## src/rtl/image_threshold_stream.sv

```systemverilog
// Streaming per-pixel threshold stage: registered compute, small output FIFO,
// per-frame configuration latched on the first pixel of each frame.
module image_threshold_stream #(
   parameter int                    DATA_WIDTH   = 8,
   parameter int                    DEPTH        = 4,
   parameter int                    FRAME_PIXELS = 262144,
   parameter logic [DATA_WIDTH-1:0] HI_VALUE     = '1
) (
   input  logic                  CLK,
   input  logic                  RESET,
   input  logic [DATA_WIDTH-1:0] In1_DATA,
   input  logic                  In1_SEND,
   input  logic [15:0]           In1_COUNT,
   output logic                  In1_ACK,
   output logic [DATA_WIDTH-1:0] Out1_DATA,
   output logic                  Out1_SEND,
   input  logic                  Out1_RDY,
   input  logic                  Out1_ACK,
   output logic [15:0]           Out1_COUNT,
   input  logic [DATA_WIDTH-1:0] cfg_threshold,
   input  logic [1:0]            cfg_mode,
   output logic                  frame_done,
   output logic [31:0]           pixel_index
);

   localparam int AW = (DEPTH > 1) ? $clog2(DEPTH) : 1;
   localparam int CW = AW + 1;
   localparam logic [31:0] FRAME_LAST = 32'(FRAME_PIXELS - 1);

   logic [DATA_WIDTH-1:0] fifo_mem [DEPTH];
   logic [AW-1:0]         rd_ptr, wr_ptr;
   logic [CW-1:0]         fifo_count, occupancy;
   logic                  stage_valid;
   logic [DATA_WIDTH-1:0] stage_data;
   logic [DATA_WIDTH-1:0] act_thr, use_thr, result;
   logic [1:0]            act_mode, use_mode;
   logic [31:0]           in_cnt, out_cnt;
   logic                  accept, emit, fifo_wr, first_px, above;
   logic                  unused_inputs;

   assign unused_inputs = ^{In1_COUNT, Out1_ACK};

   // The stage register counts toward occupancy so a token is never accepted
   // without a guaranteed FIFO slot behind it.
   assign occupancy = fifo_count + CW'(stage_valid);
   assign accept    = In1_SEND & ~RESET & (occupancy < CW'(DEPTH));
   assign emit      = (fifo_count != '0) & Out1_RDY & ~RESET;
   assign fifo_wr   = stage_valid & ~RESET;
   assign first_px  = (in_cnt == '0);

   // The first pixel of a frame already uses the incoming configuration.
   assign use_thr = first_px ? cfg_threshold : act_thr;
   assign use_mode = first_px ? cfg_mode : act_mode;
   assign above   = In1_DATA > use_thr;

   always_comb begin
      result = '0;
      case (use_mode)
         2'd0:    result = above ? HI_VALUE : '0;
         2'd1:    result = above ? '0 : HI_VALUE;
         2'd2:    result = above ? In1_DATA : '0;
         default: result = above ? use_thr : In1_DATA;
      endcase
   end

   always_ff @(posedge CLK) begin
      if (RESET) begin
         stage_valid <= 1'b0;
         stage_data  <= '0;
         act_thr     <= '0;
         act_mode    <= '0;
         in_cnt      <= '0;
         out_cnt     <= '0;
         rd_ptr      <= '0;
         wr_ptr      <= '0;
         fifo_count  <= '0;
      end else begin
         stage_valid <= accept;
         if (accept) begin
            stage_data <= result;
            in_cnt     <= (in_cnt == FRAME_LAST) ? '0 : in_cnt + 32'd1;
            if (first_px) begin
               act_thr  <= cfg_threshold;
               act_mode <= cfg_mode;
            end
         end
         if (emit) begin
            out_cnt <= (out_cnt == FRAME_LAST) ? '0 : out_cnt + 32'd1;
            rd_ptr  <= rd_ptr + AW'(1);
         end
         if (fifo_wr) wr_ptr <= wr_ptr + AW'(1);
         case ({fifo_wr, emit})
            2'b10:   fifo_count <= fifo_count + CW'(1);
            2'b01:   fifo_count <= fifo_count - CW'(1);
            default: fifo_count <= fifo_count;
         endcase
      end
   end

   always_ff @(posedge CLK) begin
      if (fifo_wr) fifo_mem[wr_ptr] <= stage_data;
   end

   assign In1_ACK     = accept;
   assign Out1_SEND   = emit;
   assign Out1_DATA   = emit ? fifo_mem[rd_ptr] : '0;
   assign Out1_COUNT  = 16'h1;
   assign frame_done  = emit & (out_cnt == FRAME_LAST);
   assign pixel_index = in_cnt;

endmodule

```

## config.mk

```make
export PLATFORM = asap7
export DESIGN_NAME = image_threshold_stream
export DESIGN_NICKNAME = d
export VERILOG_FILES = /design/src/rtl/image_threshold_stream.sv
export SDC_FILE = /design/constraint.sdc
export NUM_CORES = 1
export LEC_CHECK = 0
export ABC_AREA = 0
export CORE_MARGIN = 1
export CORE_UTILIZATION = 55
export CORNER = BC
export DETAILED_ROUTE_END_ITERATION = 10
export DONT_BUFFER_PORTS = 1
export PLACE_DENSITY = 0.76
export RECOVER_POWER = 25
export SYNTH_ARGS = -nofsm -noshare
export SYNTH_HDL_FRONTEND = slang
export SYNTH_SLANG_ARGS = --single-unit
```

## constraint.sdc

```tcl
# times in ps, capacitances in fF
create_clock -name CLK -period 400 [get_ports CLK]
set_input_delay 60 -clock CLK [delete_from_list [all_inputs] [get_ports CLK]]
set_output_delay 60 -clock CLK [all_outputs]
set_load 10 [all_outputs]
```

# Yosys cells after proc, flatten, opt, wreduce, memory -nomap -nowiden

Memories as Yosys holds them, arrays and structs flattened. A register that Yosys moved wholly into a read port is not among the register bits.
Cells that the tools add are included.

Flip-flop bits (word level): 90
Bits in writable memories: 32
Input port bits: 39
Output and inout port bits: 59
Logic and storage cells: 51
Memories kept: 1

Memories:

| name     | depth | width | rd ports | clocked after memory_dff | write ports | line | source |
|---|---|---|---|---|---|---|---|
| fifo_mem | 4     | 8     | 1        | 1                        | 1           | 30   | `logic [DATA_WIDTH-1:0] fifo_mem [DEPTH];` |

$add $sub $neg: 7
Magnitude comparators: 2
Equal/unequal tests: 6
Muxes and demuxes: 15
Bitwise operators: 7
Reductions and logical operators: 4

Operator list:

| kind                                                   | number |
|---|---|
| adder 32 x 1 -> 32 bit (second input constant)         | 2 |
| equality test 32 x 18 -> 1 bit (second input constant) | 2 |
| two-way mux 32 bit                                     | 2 |
| two-way mux 8 bit                                      | 6 |
| logical NOT 32 bit                                     | 1 |
| case mux 8 bit (3 select lines)                        | 1 |
| > comparator 8 bit                                     | 1 |
| bitwise AND 1 bit                                      | 6 |
| two-way mux 2 bit                                      | 3 |
| case mux 3 bit (2 select lines)                        | 1 |
| adder 2 x 1 -> 2 bit (second input constant)           | 2 |
| equality test 2 x 1 -> 1 bit (second input constant)   | 2 |
| equality test 2 bit (second input constant)            | 2 |
| adder 3 x 1 -> 3 bit                                   | 1 |
| adder 3 x 1 -> 3 bit (second input constant)           | 1 |
| < comparator 3 bit (second input constant)             | 1 |
| nonzero test 3 bit                                     | 1 |
| subtractor 3 x 1 -> 3 bit (second input constant)      | 1 |
| logical NOT 2 bit                                      | 1 |
| two-way mux 1 bit                                      | 2 |
| nonzero test 2 bit                                     | 1 |
| inverter 1 bit                                         | 1 |

# Longest topological paths before layout

Gate-level depths: netlist of the first run.

Word-level depth: 5
Mapped depth: 13
Mapped depth without buffers: 10

# Least setup slack after synthesis of the first run

No wires, ideal clock.

Path type: input to register
Start: in Out1_RDY
End: reg out_cnt[30]
Setup time: 14.9 ps
Arrival time: 390.8 ps
Required time: 385.1 ps
Path slack: -5.7 ps
Stages on the path: 11
Cell sequence: BUFx2 INVx1 OR5x1 OR5x1 OR5x1 OR3x1 OR5x1 OR4x1 OR2x2 XOR2x2 AND2x4

Word-level cells in the longest chain between the ends: 2

Ends and longest elaborated chain:

| what                            | line | source |
|---|---|---|
| start, declared                 | 17   | `input logic Out1_RDY,` |
| bitwise AND 1 bit (2 in series) | 47   | `assign emit = (fifo_count != '0) & Out1_RDY & ~RESET;` |
| end signal, assigned            | 88   | `out_cnt <= (out_cnt == FRAME_LAST) ? '0 : out_cnt + 32'd1;` |
| end, declared                   | 37   | `logic [31:0] in_cnt, out_cnt;` |

Every way passes these cells.
A chain may end at the register's enable or synchronous reset.

# Worst setup path in the final report of the first run

Start: reg fifo_count[1]
End: out frame_done

Word-level cells in the longest chain between the ends: 4

Ends and longest elaborated chain:

| what                            | line | source |
|---|---|---|
| start, declared                 | 32   | `logic [CW-1:0] fifo_count, occupancy;` |
| start signal, assigned          | 93   | `2'b10: fifo_count <= fifo_count + CW'(1);` |
| start signal, assigned          | 94   | `2'b01: fifo_count <= fifo_count - CW'(1);` |
| start signal, assigned          | 95   | `default: fifo_count <= fifo_count;` |
| nonzero test 3 bit              | 47   |  |
| bitwise AND 1 bit (2 in series) | 47   |  |
| bitwise AND 1 bit               | 108  | `assign frame_done = emit & (out_cnt == FRAME_LAST);` |
| end, declared                   | 22   | `output logic frame_done,` |

Every way passes these cells.

==> flow_summary.toml, run 1 <==
[outcome]
status = "finished, final reports clean"

[floorplanning]
core.rowCount = 47
initial_core_util = 0.568
die_x_um = 15.0
die_y_um = 15.0
io_pins = 98
dieArea_sq_um = 226
coreArea_sq_um = 164

[detailed_routing]
drtIter0Drc = 171
routed_wl_um = 1620
drc = 0
via_per_inst = 7.35
routedWlPerCell_um = 1.90
ant_nets = 0
drt_first_pass_iters = 3
vias = 6263

[sta]
rsz0062_at_grt = "no"
clock.fmax_ghz = 2.58
finalMaxSlewViolations = 0
finalCritPeriodShare = 0.970
min_period_ps = 388
setup_viol = 0
setup-tns-final_ps = 0
slew_headroom = 0.400
fin_skew_ps = 4.33
worst_slew_pin_slew_ps = 192
hold_viol_final = 0

[worst_hold_path]
hp-class = "in -> reg"

[final_layout]
area_delta_synth_final_pct = 6.47
fillCellCount = 847
fin_nets = 785
fin_util = 0.604
antenna_cells = 0
drive_above_1_share = 0.273

[pwr]
p_int_uw = 960
pwr-share-clk = 0.406
p_comb_frac = 0.149
ir_drop_uv = 3530
leakage_nw = 65.1
pwr-share-seq = 0.445
powerDensity_mw_per_mm2 = 12900
switchingPower_uw = 324
power_switching_share = 0.252

[global_route]
grt_pass1_wl_um = 2650
grt_overflow = 0
grt_max_degree = 74
first_global_vias = 5908
grt_use_total = 0.0882

[placed_design]
portBuffers = 0
dpl.hpwl_um = 1160
gp_congestion = 0.548

[synthesis]
synth_area_sq_um = 93.3
ys_seq_elements = 124
yosysWarnings = 1
synth_seq_area_share = 0.387
avgSynthCellArea_sq_um = 0.125
yosysUniqueCellTypes = 33
synth_cells = 749

[critical_path]
startpoint_type = "flop"
arrival_ps = 328
crit_path_top_delay_cell = "DFFHQNx2"
path_buf_inv = 0
cp_data_required_time_ps = 340
endpoint_kind = "output pin"
path_class = "reg -> out"
critical-path-max-stage-delay_ps = 42
path_max_fanout = 3
cp_common_cell = "OR5x1"
critPathTopFamily = "simple AND/OR/NAND/NOR gates"
crit_chain = "AND3x1 > OR5x1 > OR5x1 > OR5x1 > OR2x2 > OR3x1 > OR3x1 > NOR2x1 > AND2x4"

[clock_tree]
clock_sinks = 124
cts_tree = "done"
cts_root_buf = "BUFx4"
h-tree-depth = 4
cts-buffers-inserted = 17
clock_path_buffers = 2
clock_latency_ps = 62
clk_pin_slew_ps = 12

[run]
max_cap_viol_count = 0
-- layout make-up --
type | count | area, sq um | share of cell area
well taps | 94 | 2.74 | 0.0276
clock inverters | 4 | 0.292 | 0.00293
repair buffers | 16 | 1.30 | 0.0131
multi-input cells | 483 | 49.5 | 0.498
tie cells | 16 | 0.700 | 0.00704
inverters | 88 | 3.85 | 0.0387
clock buffers | 27 | 4.83 | 0.0486
flip-flops and latches | 124 | 36.2 | 0.364
-- repair_timing --
item                                    in CTS  in global routing
hold endpoints to repair                     2                  1
hold buffers                                 1                  1
gates resized for setup                      3                  0
endpoints found under the setup margin       1                  1
setup buffers                                6                  2
pin swaps                                    3                  4
cloned                                       0                  0
-- registers in the layout, summed over array words and instances, names as in the netlist, named ones only --
register / flops
act_mode: 2
act_thr: 8
fifo_count: 3
fifo_mem: 32
out_cnt: 32
pixel_index: 32
rd_ptr: 2
stage_data: 8
stage_valid: 1
wr_ptr: 2
-- cells in the mapped netlist --
library cell | number | area [sq um]
DFFHQNx1 | 124 | 36.2
INVx1 | 88 | 3.85
NAND2x1 | 71 | 6.21
AND3x1 | 61 | 5.34
BUFx2 | 50 | 3.65
AND2x2 | 42 | 3.67
OA21x2 | 37 | 3.78
OR3x1 | 35 | 3.06
OAI21x1 | 29 | 3.38
AO21x1 | 24 | 2.10
AND4x1 | 23 | 2.35
OR2x2 | 23 | 2.01
OA211x2 | 21 | 2.45
OR4x1 | 20 | 2.04
XNOR2x2 | 20 | 3.21
AOI21x1 | 14 | 1.63
NOR2x1 | 13 | 1.14
AO221x1 | 9 | 1.31
OR5x1 | 9 | 1.05
XOR2x2 | 8 | 1.28
AND5x1 | 6 | 0.700
NAND3x1 | 6 | 0.962
AOI22x1 | 3 | 0.437
AO22x1 | 2 | 0.262
AO33x2 | 2 | 0.292
BUFx3 | 2 | 0.175
AND2x4 | 1 | 0.146
AND3x2 | 1 | 0.102
AO31x2 | 1 | 0.233
MAJx2 | 1 | 0.131
OA22x2 | 1 | 0.146
TIEHIx1 | 1 | 0.0437
TIELOx1 | 1 | 0.0437
-- final timing paths --
path                  start               to  slack [ps]  cells after the start
max reg2reg   fifo_count[0]  pixel_index[30]          24                     11
min reg2reg  fifo_mem[0][6]   fifo_mem[0][6]          37                      1
min                   RESET      out_cnt[18]           5                      2
max           fifo_count[1]       frame_done          12                      9
-- worst register-to-register path, stage delays in order (launching register included) --
cell and delay (ps):
DFFHQNx1 37, BUFx2 23, OR3x1 24, XNOR2x2 21, OR4x1 39, OR5x1 49, OR4x1 40, OR3x1 33
OR3x1 33, OR3x1 32, XNOR2x2 24, AND2x2 14
-- power groups by stage --
stage | clock network, mW | logic (mW) | registers, mW
after floorplan | 0 | 0.188 | 0.580
after global placement | 0 | 0.186 | 0.585
after detailed placement | 0 | 0.189 | 0.586
after CTS | 0.525 | 0.190 | 0.572
after global routing | 0.541 | 0.199 | 0.574
final | 0.522 | 0.191 | 0.571
-- cell families (layout without fill, tap and decap cells) --
kind of cell / count (synthesis) / count (layout) / share of synthesized area
compound gates: 143 / 143 / 0.172
simple gates: 311 / 311 / 0.308
other cells: 2 / 16 / 0.000937
flops: 124 / 124 / 0.387
fa+ha+maj: 1 / 1 / 0.00141
buf+inv: 140 / 135 / 0.0822
xor+xnor: 28 / 28 / 0.0481
-- per-layer routing --
metal  vias up  global-route usage  wire [um]
M1        2523                   -          -
M4          55              0.0371        145
M3         296               0.174        777
M5           0              0.0328         62
M6           0                   0          0
M2        3389               0.188        637
M7           -                   0          0
-- placed cells by master (no fill, tap or decap), types with 2 or more instances in the layout --
cell,instances
OA21x2,37
AND3x1,61
AO22x1,2
TIELOx1,15
AND2x2,41
XOR2x2,8
OR5x1,9
OR2x2,23
OAI21x1,29
DFFHQNx1,122
XNOR2x2,20
OA211x2,21
AO221x1,9
BUFx10,16
BUFx4f,2
AO33x2,2
INVx1,88
NAND2x1,71
AND2x4,2
NAND3x1,6
BUFx12,4
DFFHQNx2,2
NOR2x1,13
AO21x1,24
OR4x1,20
INVx3,4
AND5x1,6
AOI21x1,14
AOI22x1,3
OR3x1,35
BUFx3,9
AND4x1,23
BUFx2,11
-- metrics by stage --
| step | std cells | cell area (sq um) | total power [mW] | hold slack, ps | setup WS, ps |
|---|---|---|---|---|---|
| finish | 852 | 99.4 | 1.28 | 5.34 | 12.0 |
| global route | 852 | 99.4 | 1.31 | 3.15 | 2.66 |
| CTS | 849 | 99.2 | 1.29 | 0.00931 | 1.61 |
| detailed placement | 811 | 93.4 | 0.774 | 37.6 | 20.0 |
| global placement | 811 | 93.4 | 0.770 | 37.4 | 23.6 |
| floorplan | 763 | 94.0 | 0.768 | 36.5 | 1.59 |
Note: power is estimated with default switching activity, not from simulation.
==> inputs of run 2 (changes only) <==
--- a/config.mk
+++ b/config.mk
@@ -6,11 +6,13 @@
 export NUM_CORES = 1
 export LEC_CHECK = 0
 export ABC_AREA = 0
+export CORE_ASPECT_RATIO = 1.2
 export CORE_MARGIN = 1
 export CORE_UTILIZATION = 55
 export CORNER = BC
 export DETAILED_ROUTE_END_ITERATION = 10
 export DONT_BUFFER_PORTS = 1
+export HOLD_SLACK_MARGIN = 10.0
 export PLACE_DENSITY = 0.76
 export RECOVER_POWER = 25
 export SYNTH_ARGS = -nofsm -noshare
==> flow_summary.toml, run 2 (synthesis gave the netlist of run 1 again) <==
[clock_tree]
h-tree-depth = 4
cts_root_buf = "BUFx4"
clock_path_buffers = 2
clk_pin_slew_ps = 12
cts-buffers-inserted = 17
cts_tree = "done"
clock_latency_ps = 62
clock_sinks = 124

[final_layout]
fin_nets = 788
area_delta_synth_final_pct = 8.28
fin_util = 0.609
drive_above_1_share = 0.276
antenna_cells = 0
final_common_cell = "DFFHQNx1"
layout_common_cells = "DFFHQNx1, INVx1, NAND2x1, AND3x1, AND2x2"
fillCellCount = 822

[placed_design]
place_ws_ps = 19.5
dpl.hpwl_um = 1190
portBuffers = 0
gp_congestion = 0.545

[floorplanning]
die_y_um = 16.3
dieArea_sq_um = 226
die_x_um = 13.9
initial_core_util = 0.562
core.rowCount = 52
coreArea_sq_um = 166
io_pins = 98

[sta]
setup-tns-final_ps = 0
setup_viol = 0
hold_ws_ps = 13.4
slew_headroom = 0.327
rsz0062_at_grt = "no"
worst_slew_pin_slew_ps = 215
finalCritPeriodShare = 0.976
clock.fmax_ghz = 2.56
hold_viol_final = 0
layout_setup_ws_ps = 9.62
fin_skew_ps = 3.98
min_period_ps = 390
finalMaxSlewViolations = 0

[run]
max_cap_viol_count = 0

[worst_hold_path]
hp-class = "in -> reg"

[global_route]
grt_pass1_wl_um = 2670
grt_use_m4 = 0.0384
grt_max_degree = 74
grt_overflow = 0
first_global_vias = 5987
grtUsagem2 = 0.177
grt_use_m3 = 0.189
busiest_layer = "M3"
grt_use_total = 0.0895

[pwr]
leakage_nw = 66.6
ir_drop_uv = 4920
powerDensity_mw_per_mm2 = 13700

[detailed_routing]
ant_nets = 0
drc = 0
wl_m4_um = 137
routedWlPerCell_um = 1.93
drt_first_pass_iters = 5
vias = 6269
drt-m2-wl_um = 623
drtIter0Drc = 119
dr_wl_m3_um = 847
routed_wl_um = 1670
via_per_inst = 7.24

[critical_path]
path_class = "reg -> out"
crit_chain = "AND3x1 > OR5x1 > OR5x1 > OR5x1 > OR2x2 > OR3x1 > OR3x1 > NOR2x1 > AND2x4"
endpoint_kind = "output pin"
cp_data_required_time_ps = 340
critical-path-max-stage-delay_ps = 42
arrival_ps = 330
crit_path_top_delay_cell = "DFFHQNx2"
path_max_fanout = 3
startpoint_type = "flop"
cp_common_cell = "OR5x1"

[outcome]
status = "finished, final reports clean"
[run 2: layer usage]
layer,share of wire,up-vias
M4,0.082,51
M7,0,-
M5,0.037,0
M2,0.37,3398
M6,0,0
M3,0.51,290
M1,-,2530
[run 2: path summary, 6_finish.rpt]
path | to | slack (ps) | startpoint | cells past startpoint
worst min register to register | fifo_mem[1][7] | 37 | fifo_mem[1][7] | 1
worst min-delay path | stage_data[1] | 13 | In1_DATA[1] | 2
worst max register to register | pixel_index[20] | 18 | fifo_count[1] | 11
worst max-delay path | frame_done | 10 | fifo_count[1] | 9
[run 2: cell type report]
class / instances / area, sq um / share of cell area
clock buffer: 28 / 5.95 / 0.0589
tap: 104 / 3.03 / 0.0300
multi-input combinational: 483 / 49.5 / 0.490
clock inverter: 4 / 0.350 / 0.00346
sequential: 124 / 36.2 / 0.358
tie: 16 / 0.700 / 0.00692
timing repair buffer: 19 / 1.53 / 0.0151
inverter: 88 / 3.85 / 0.0381
[run 2: what timing repair did]
item | 4_1_cts | 5_1_grt
pin swaps | 4 | 4
setup buffers | 5 | 2
hold buffers | 2 | 2
setup endpoints to repair | 1 | 1
endpoints found under the hold margin | 8 | 2
gates resized for setup | 2 | 0
[run 2: worst max-delay path, delay by kind of cell (launching register included)]
family / cells / cell delay (ps)
and+or+nand+nor: 9 / 226
DFF: 1 / 42
[run 2: per-stage QoR]
stage          instances  power, mW  instance area, sq um
3_5_place_dp         823      0.775                  93.9
6_report             866       1.39                   101
5_1_grt              866       1.42                   101
3_3_place_gp         823      0.771                  93.9
2_1_floorplan        763      0.768                  94.0
4_1_cts              862       1.39                   101
[run 2: report_power, final]
| group | total [mW] | leakage (nW) | switching [mW] | internal (mW) |
|---|---|---|---|---|
| clock network | 0.625 | 5.97 | 0.202 | 0.424 |
| registers | 0.571 | 20.1 | 0.0356 | 0.536 |
| logic | 0.193 | 40.6 | 0.100 | 0.0922 |
| total | 1.39 | 66.6 | 0.338 | 1.05 |
==> inputs of run 3 (changes only) <==
--- a/config.mk
+++ b/config.mk
@@ -15,6 +15,7 @@
 export HOLD_SLACK_MARGIN = 10.0
 export PLACE_DENSITY = 0.76
 export RECOVER_POWER = 25
+export SETUP_SLACK_MARGIN = 20.0
 export SYNTH_ARGS = -nofsm -noshare
 export SYNTH_HDL_FRONTEND = slang
 export SYNTH_SLANG_ARGS = --single-unit
==> flow_summary.toml, run 3 (synthesis gave the netlist of run 1 again) <==
[pwr]
powerDensity_mw_per_mm2 = 13400
p_comb_frac = 0.143
leakage_nw = 66.1
switchingPower_uw = 323
power_switching_share = 0.240
pwr-share-seq = 0.425
ir_drop_uv = 4170
p_int_mw = 1.02
pwr-share-clk = 0.432

[critical_path]
crit_path_top_delay_cell = "DFFHQNx1"
crit_chain = "AND3x1 > OR5x1 > OR5x1 > OR5x1 > OR2x2 > OR3x1 > OR3x1 > NOR2x1 > AND2x4"
arrival_ps = 326
endpoint_kind = "output pin"
path_buf_inv = 0
critPathTopFamily = "simple AND/OR/NAND/NOR gates"
critical-path-max-stage-delay_ps = 40
path_max_fanout = 3
path_class = "reg -> out"
cp_common_cell = "OR5x1"
rrSetupSlack_ps = 25
startpoint_type = "flop"
cp_data_required_time_ps = 340

[sta]
finalCritPeriodShare = 0.966
setup_viol = 0
hold_ws_ps = 13.6
hold_viol_final = 0
finalMaxSlewViolations = 0
worst_slew_pin_slew_ps = 196
setup-tns-final_ps = 0
rsz0062_at_grt = "yes"
fin_skew_ps = 4.62
min_period_ps = 386
slew_headroom = 0.389
clock.fmax_ghz = 2.59

[detailed_routing]
ant_nets = 0
drtIter0Drc = 153
drt_first_pass_iters = 4
via_per_inst = 7.29
routed_wl_um = 1650
drc = 0
routedWlPerCell_um = 1.90
vias = 6305

[clock_tree]
cts_root_buf = "BUFx4"
cts-buffers-inserted = 17
clock_path_buffers = 2
cts_tree = "done"
clock_latency_ps = 62
clock_sinks = 124
clk_pin_slew_ps = 10
h-tree-depth = 4

[global_route]
grt_overflow = 0
first_global_vias = 6083
grt_pass1_wl_um = 2680
grt_max_degree = 74
grt_use_total = 0.0895

[placed_design]
gp_congestion = 0.541
dp_cells = 822
dpl.hpwl_um = 1190
portBuffers = 0

[final_layout]
drive_above_1_share = 0.276
antenna_cells = 0
area_delta_synth_final_pct = 7.80
fin_nets = 788
stdcell_count = 865
final_common_cell = "DFFHQNx1"
layout_common_cells = "DFFHQNx1, INVx1, NAND2x1, AND3x1, AND2x2"

[run]
max_cap_viol_count = 0

[floorplanning]
core.rowCount = 52
die_x_um = 13.9
initial_core_util = 0.562
coreArea_sq_um = 166
die_y_um = 16.3
dieArea_sq_um = 226
io_pins = 98

[outcome]
status = "finished, final reports clean"

[worst_hold_path]
hp-class = "in -> reg"
## run 3: cell types whose count changed in the layout (fill, tap and decap cells not counted)
cell / before / now
BUFx4f: 1 / 5
INVx5: 2 / 0
INVx1: 88 / 87
BUFx24: 3 / 2
BUFx12: 4 / 3
## run 3: repair_timing
action | in CTS | in global routing
endpoints found under the setup margin | 1 | 1
hold buffers | 3 | 0
setup buffers | 7 | 2
resized for setup | 1 | 0
pin swaps | 7 | 2
endpoints found under the hold margin | 4 | 0
## run 3: metal layers
metal,GRT usage,up-vias,wire (um)
M6,0,0,0
M4,0.0354,60,131
M7,0,-,0
M3,0.186,297,820
M5,0.0398,0,85
M2,0.177,3419,608
M1,-,2529,-
## run 3: stage by stage
stage          area, sq um  total power, mW   util  setup slack [ps]
6_report               101             1.34  0.606              13.6
5_1_grt                101             1.37  0.606              3.86
4_1_cts                101             1.35  0.605              3.03
3_5_place_dp          93.9            0.775  0.565              29.8
3_3_place_gp          93.9            0.771  0.565              31.2
2_1_floorplan         94.2            0.769      -              12.0
## run 3: cell type report
cell class                      instances  area [sq um]
Inverter                               88          3.88
Multi-Input combinational cell        483          49.5
Clock inverter                          1        0.0729
Tie cell                               16         0.700
Sequential cell                       124          36.2
Fill cell                             842          65.4
Clock buffer                           30          5.74
Timing Repair Buffer                   19          1.53
Tap cell                              104          3.03
## run 3: power groups by stage
stage / combinational (mW) / sequential, mW / clock (mW)
3_3_place_gp: 0.186 / 0.585 / 0
2_1_floorplan: 0.188 / 0.580 / 0
3_5_place_dp: 0.190 / 0.585 / 0
4_1_cts: 0.191 / 0.572 / 0.584
6_report: 0.192 / 0.571 / 0.581
5_1_grt: 0.200 / 0.574 / 0.600
## run 3: final timing paths
| check | endpoint | cells after the start | from |
|---|---|---|---|
| setup / recovery | frame_done | 9 | fifo_count[0] |
| hold / removal | act_thr[5] | 2 | RESET |
| setup reg to reg | pixel_index[30] | 11 | fifo_count[2] |
| hold reg to reg | fifo_mem[0][0] | 1 | fifo_mem[0][0] |
## run 3: worst register-to-register path: stages, from the launching register on
cell and delay (ps):
DFFHQNx2 42, BUFx2 22, INVx1 12, XNOR2x2 28, OR4x1 40, OR5x1 49
OR4x1 39, OR3x1 31, OR3x1 33, OR3x1 33, XNOR2x2 24, AND2x2 14
